$ cat src/rtl/fir_pkg.sv
// rtl/fir_pkg.sv - shared FIR constants and the round/shift/clamp helper
package fir_pkg;

  localparam int FIR_IN_W  = 8;
  localparam int FIR_OUT_W = 16;

  // Saturation limits for the default 8-bit decimated output
  localparam int OUT_W_DEF = 8;
  localparam int SAT_HI    = (1 << (OUT_W_DEF - 1)) - 1;
  localparam int SAT_LO    = -(1 << (OUT_W_DEF - 1));

  typedef struct packed {
    logic signed [31:0] value;
    logic               clip;
  } sat_res_t;

  // Largest positive value representable in out_w signed bits
  function automatic logic signed [31:0] sat_hi(input int out_w);
    return (32'sd1 <<< (out_w - 1)) - 32'sd1;
  endfunction

  // Round half up, arithmetic shift right, then clamp to out_w signed bits
  function automatic sat_res_t sat_round(input logic signed [31:0] sum,
                                         input int shift,
                                         input int out_w);
    logic signed [31:0] rnd;
    logic signed [31:0] r;
    logic signed [31:0] hi;
    logic signed [31:0] lo;
    sat_res_t           res;
    rnd = (shift > 0) ? (32'sd1 <<< (shift - 1)) : 32'sd0;
    r   = (sum + rnd) >>> shift;
    hi  = sat_hi(out_w);
    lo  = -hi - 32'sd1;
    res.value = r;
    res.clip  = 1'b0;
    if (r > hi) begin
      res.value = hi;
      res.clip  = 1'b1;
    end else if (r < lo) begin
      res.value = lo;
      res.clip  = 1'b1;
    end
    return res;
  endfunction

endpackage

$ cat src/rtl/fir_sync_fifo.sv
// rtl/fir_sync_fifo.sv - first-word fall-through FIFO with count-based full/empty
module fir_sync_fifo
  import fir_pkg::*;
#(
  parameter int W     = 8,
  parameter int DEPTH = 4
) (
  input  logic         clk,
  input  logic         rst,
  input  logic         push,
  input  logic [W-1:0] push_data,
  input  logic         pop,
  output logic [W-1:0] head,
  output logic         empty,
  output logic         full
);

  localparam int AW = $clog2(DEPTH);

  logic [W-1:0]  mem [DEPTH];
  logic [AW-1:0] rd_ptr;
  logic [AW-1:0] wr_ptr;
  logic [AW:0]   count;
  logic [W-1:0]  last_head;
  logic          do_push;
  logic          do_pop;

  assign empty   = (count == '0);
  assign full    = (count == (AW + 1)'(DEPTH));
  assign do_pop  = pop & ~empty;
  // A full FIFO still accepts a write when a read frees a slot in the same cycle
  assign do_push = push & (~full | do_pop);
  // Keep presenting the last popped word while empty so the output never glitches
  assign head    = empty ? last_head : mem[rd_ptr];

  // Storage array write port
  always_ff @(posedge clk) begin
    if (do_push) begin
      mem[wr_ptr] <= push_data;
    end
  end

  // Pointer, occupancy and last-head bookkeeping
  always_ff @(posedge clk) begin
    if (rst) begin
      rd_ptr    <= '0;
      wr_ptr    <= '0;
      count     <= '0;
      last_head <= '0;
    end else begin
      if (do_push) begin
        wr_ptr <= wr_ptr + AW'(1);
      end
      if (do_pop) begin
        rd_ptr    <= rd_ptr + AW'(1);
        last_head <= mem[rd_ptr];
      end
      case ({do_push, do_pop})
        2'b10:   count <= count + (AW + 1)'(1);
        2'b01:   count <= count - (AW + 1)'(1);
        default: count <= count;
      endcase
    end
  end

endmodule

$ cat src/rtl/fir_decim_out.sv
// rtl/fir_decim_out.sv - integrate-and-dump decimator with rounding, saturation and output FIFO
module fir_decim_out
  import fir_pkg::*;
#(
  parameter int IN_W       = 16,
  parameter int OUT_W      = 8,
  parameter int DECIM      = 4,
  parameter int SHIFT      = 2,
  parameter int FIFO_DEPTH = 4
) (
  input  logic                   clk,
  input  logic                   rst,
  input  logic signed [IN_W-1:0] Yin,
  input  logic                   in_en,
  output logic [OUT_W-1:0]       m_data,
  output logic                   m_valid,
  input  logic                   m_ready,
  output logic                   sat,
  output logic                   overflow
);

  localparam int PH_W  = $clog2(DECIM);
  localparam int ACC_W = IN_W + PH_W;

  logic signed [ACC_W-1:0] acc;
  logic signed [ACC_W-1:0] acc_next;
  logic signed [ACC_W-1:0] yin_ext;
  logic signed [ACC_W-1:0] dump_sum;
  logic                    dump_v;
  logic [PH_W-1:0]         phase;
  logic                    last_phase;
  logic signed [31:0]      sum32;
  sat_res_t                rnd_res;
  logic                    unused_hi;
  logic [OUT_W-1:0]        s2_data;
  logic                    s2_v;
  logic                    fifo_full;
  logic                    fifo_empty;
  logic                    pop;

  assign yin_ext    = {{PH_W{Yin[IN_W-1]}}, Yin};
  assign acc_next   = acc + yin_ext;
  assign last_phase = (phase == PH_W'(DECIM - 1));
  assign sum32      = {{(32 - ACC_W){dump_sum[ACC_W-1]}}, dump_sum};
  assign rnd_res    = sat_round(sum32, SHIFT, OUT_W);
  assign unused_hi  = ^rnd_res.value[31:OUT_W];

  // Accumulate DECIM enabled samples, then hand the group sum to stage 2
  always_ff @(posedge clk) begin
    if (rst) begin
      acc      <= '0;
      phase    <= '0;
      dump_sum <= '0;
      dump_v   <= 1'b0;
    end else begin
      dump_v <= 1'b0;
      if (in_en) begin
        if (last_phase) begin
          dump_sum <= acc_next;
          dump_v   <= 1'b1;
          acc      <= '0;
          phase    <= '0;
        end else begin
          acc   <= acc_next;
          phase <= phase + PH_W'(1);
        end
      end
    end
  end

  // Register the rounded, clamped dump; sat lines up with the FIFO push it describes
  always_ff @(posedge clk) begin
    if (rst) begin
      s2_data <= '0;
      s2_v    <= 1'b0;
      sat     <= 1'b0;
    end else begin
      s2_v <= dump_v;
      sat  <= dump_v & rnd_res.clip;
      if (dump_v) begin
        s2_data <= rnd_res.value[OUT_W-1:0];
      end
    end
  end

  assign m_valid = ~fifo_empty;
  assign pop     = m_valid & m_ready;

  // A dump arriving at a full FIFO with no pop is lost; remember it until reset
  always_ff @(posedge clk) begin
    if (rst) begin
      overflow <= 1'b0;
    end else if (s2_v && fifo_full && !pop) begin
      overflow <= 1'b1;
    end
  end

  fir_sync_fifo #(
    .W     (OUT_W),
    .DEPTH (FIFO_DEPTH)
  ) u_fifo (
    .clk       (clk),
    .rst       (rst),
    .push      (s2_v),
    .push_data (s2_data),
    .pop       (pop),
    .head      (m_data),
    .empty     (fifo_empty),
    .full      (fifo_full)
  );

endmodule

$ cat config.mk
export PLATFORM = ihp-sg13g2
export DESIGN_NAME = fir_decim_out
export DESIGN_NICKNAME = d
export VERILOG_FILES = /design/src/rtl/fir_pkg.sv /design/src/rtl/fir_sync_fifo.sv /design/src/rtl/fir_decim_out.sv
export SDC_FILE = /design/constraint.sdc
export NUM_CORES = 1
export LEC_CHECK = 0
export BUFFER_PORTS_ARGS = -buffer_cell sg13g2_buf_2
export CORE_MARGIN = 17
export CORE_UTILIZATION = 31
export CTS_BUF_LIST = sg13g2_buf_4 sg13g2_buf_8
export DETAILED_ROUTE_END_ITERATION = 8
export SKIP_CTS_REPAIR_TIMING = 1
export SLEW_MARGIN = 20
export SYNTH_ARGS = -nofsm -noshare
export SYNTH_HDL_FRONTEND = slang
export SYNTH_HIERARCHICAL = 1
export SYNTH_SLANG_ARGS = --single-unit
export TNS_END_PERCENT = 10
$ cat constraint.sdc
create_clock -name clk -period 3 [get_ports clk]
set_input_delay 0.6 -clock clk [delete_from_list [all_inputs] [get_ports clk]]
set_output_delay 0.6 -clock clk [all_outputs]
set_load 0.1 [all_outputs]
==> qor.txt <==
outcome = complete, but fails checks
failing checks = max-fanout violations
worst hold stages = 2
Post-DRT Antenna Nets = 0
Tmin final = 2.136 ns
final hold vios = 0
die span in y = 213.7 microns
startpoint types = flop
GPL Wtd Cong = 0.4841
Num CTS Buffers = 17
Worst setup EP type = output pin
post-synthesis mux area share = 10.86%
flops & latches, synth = 98
largest family of logic cells by synthesized area = simple AND/OR/NAND/NOR gates
crit share post-route = 71.20%
Setup-failing EPs final = 0
DR iter-0 viols = 140
fin. max-slew vios = 0
Max transition margin = 83.22%
dominant cell type by area after synthesis = dfrbpq_1
dpl ws = 0.6749 ns
cell chain of the critical path = nor3_1 > buf_1 > mux2_1 > buf_2
Max Freq = 468.1 MHz
wire length on Metal2 = 7.595 mm
GRT overflow = 0
post-synthesis sequential area ratio = 47.96%
top cell family by delay on the critical path = buffers and inverters
global-route wire length before repair = 24.49 mm
Global Route Usage Sum = 4.556%
HP Start = dump_sum[16]
vias per inst = 5.576
ANT cells = 0
R2R Setup Slk = 1.06 ns
CP Data Required Time = 2.40 ns
vias in the first global route = 4214
pwr dens = 249.2 mW/mm^2
Setup TNS = 0 ns
I/O pin count = 31
share of cells above drive strength 1 = 8.345%
initial antenna violation count = 0
Setup Skew = 0.004754 ns
Cells after Synth = 570
most frequent cell after synthesis = dfrbpq_1
Simple-Gate Fraction of Synth Area = 17.82%
worst setup margin = 0.8639 ns
clock slew at reported path FFs = 0.03 ns
Worst Tran Pin Value = 0.4208 ns
dpl hpwl = 11.36 mm
slowest library cell on the worst path = nor3_1
Critical Setup Path Class = reg2out
synthesis-to-layout area growth = 13.34%
static leakage = 1316 nW
xor and xnor area share after synthesis = 6.670%
Worst Hold End = dump_sum[16]
CTS tree = built
htree depth = 4
Die X = 213.7 microns
Synth Warn # = 4
num rows = 47
number of remaining DRC errors = 0
most frequent cells after synthesis = 98 x dfrbpq_1, 53 x nand2_1, 48 x nor2_1
DR WL Metal3 = 7.161 mm
Port Buf Inserts = 30
Yosys top cell area share = 47.96%
RSZ-0062 raised after global routing = no
Crit path largest cell delay = 0.37 ns
core area = 0.03181 sq mm
top post-synthesis cells by area = dfrbpq_1 48%, mux2_1 7.6%, o21ai_1 4.2%
HP Class = reg2reg
DRT Pass-1 Iters = 4
Max-Cap Viols = 0
wire length on Metal4 = 216 microns
worst reg2reg path startpoint = acc[1]
peak supply drop = 1208 uV
syn_area_per_cell = 17.56 sq um
routed via count = 4076
tap cells = 0
final WL = 14.97 mm
Critical Path AT = 1.54 ns
max-fanout violation count = 1
Yosys cell types = 37
TritonCTS Sinks = 98
worst-path fanout max = 8
clock buffer depth = 2
largest net degree at the start of global routing = 17
R2R Path End = acc[17]
Post-synth top flop = dfrbpq_1
compound-gate portion of the synthesized area = 11.86%
R2R cell count = 9
Die ar. = 0.04567 sq mm
Starting Density = 31.48%
worst path bufs/invs = 2
Worst-Skew Late Latency = 0.23 ns
Mapped Area = 0.01001 sq mm
clock root cell = buf_8
Final nets = 739
post-DR wirelength/cell = 20.48 microns
cell type report:
type,instances,area [sq um]
tie cells,98,711.2
fillers,2064,20460
clock buffers,17,401.0
flip-flops and latches,98,4801
multi-input cells,417,4727
clock inverters,14,76.20
inverters,30,163.3
repair buffers,57,468.1
flip-flops by register name (all words and copies together), names as in the netlist, 2 cells and up, named ones only:
name and flops:
u_fifo/count 3, s2_data 8, u_fifo/wr_ptr 2, acc 18, u_fifo/mem 32, u_fifo/rd_ptr 2, u_fifo/last_head 8, phase 2
dump_sum 17
cells by family (layout without fill, tap and decap cells):
logic type | after synthesis | count (layout)
AND/OR/NAND/NOR | 203 | 203
flip-flops | 98 | 98
XOR/XNOR | 46 | 46
multiplexers | 51 | 51
other | 2 | 98
AO/OA/AOI/OAI | 117 | 117
buffers and inverters | 53 | 118
layout by cell type, fill, tap and decap left out:
cell / Yosys / final
dfrbpq_1: 98 / 98
tiehi: 2 / 98
nand2_1: 53 / 53
nor2_1: 48 / 48
o21ai_1: 46 / 46
inv_1: 30 / 44
mux2_1: 42 / 42
buf_2: 2 / 30
a21oi_1: 29 / 29
buf_1: 11 / 27
xnor2_1: 23 / 23
xor2_1: 23 / 23
a22oi_1: 21 / 21
buf_8: 7 / 17
nand3_1: 15 / 15
a21o_1: 14 / 14
nor2b_1: 13 / 13
nor3_1: 11 / 11
nand4_1: 11 / 11
nand2b_1: 10 / 10
or2_1: 8 / 8
mux4_1: 8 / 8
a221oi_1: 7 / 7
nor2_2: 6 / 6
and2_1: 5 / 5
nor4_1: 5 / 5
nor3_2: 3 / 3
or3_1: 3 / 3
nand3b_1: 3 / 3
and4_1: 2 / 2
and3_1: 2 / 2
or3_2: 2 / 2
nand2_2: 1 / 1
mux2_2: 1 / 1
or4_1: 1 / 1
nand2b_2: 1 / 1
through the flow:
| stage | power [mW] | hold WS [ns] | utilization [%] | instance area [sq um] | std cells |
|---|---|---|---|---|---|
| after floorplan | 2.031 | 0.2707 | - | 10710 | 666 |
| after global placement | 2.080 | 0.2837 | 34.17 | 10870 | 700 |
| after detailed placement | 2.082 | 0.2853 | 34.17 | 10870 | 700 |
| after CTS | 2.853 | 0.2942 | 35.67 | 11350 | 731 |
| after global routing | 2.930 | 0.3099 | 35.67 | 11350 | 731 |
| final | 2.827 | 0.2910 | 35.67 | 11350 | 731 |
power by group:
part	internal, mW	switching (mW)
combinational	0.0936	0.130
sequential	1.81	0.0279
clock	0.427	0.333
how the worst max path moves through the flow:
stage / start / end / depth (start not counted) / slack (ns)
after CTS: u_fifo/count[2] / m_data[6] / 4 / 0.81
after floorplan: Yin[8] / acc[17] / 9 / 1.0
after global routing: u_fifo/count[2] / m_data[5] / 4 / 0.71
final: u_fifo/count[2] / m_data[6] / 4 / 0.86
after detailed placement: Yin[8] / acc[17] / 10 / 0.67
after global placement: Yin[8] / acc[17] / 10 / 0.73
worst register-to-register path, stage delays in order, from the launching register on:
cell and delay (ns):
dfrbpq_1 0.26, a22oi_1 0.18, nor3_2 0.13, nand2b_1 0.11
nand4_1 0.29, nand4_1 0.13, nand4_1 0.25, mux2_1 0.22
a21o_1 0.13, a21o_1 0.11
per-layer routing:
metal	track usage, %	share of wire (%)
Metal2	10.23	51
Metal3	8.166	48
Metal4	0	1.4
Metal5	0	0
Note: power is estimated with default switching activity, not from simulation.
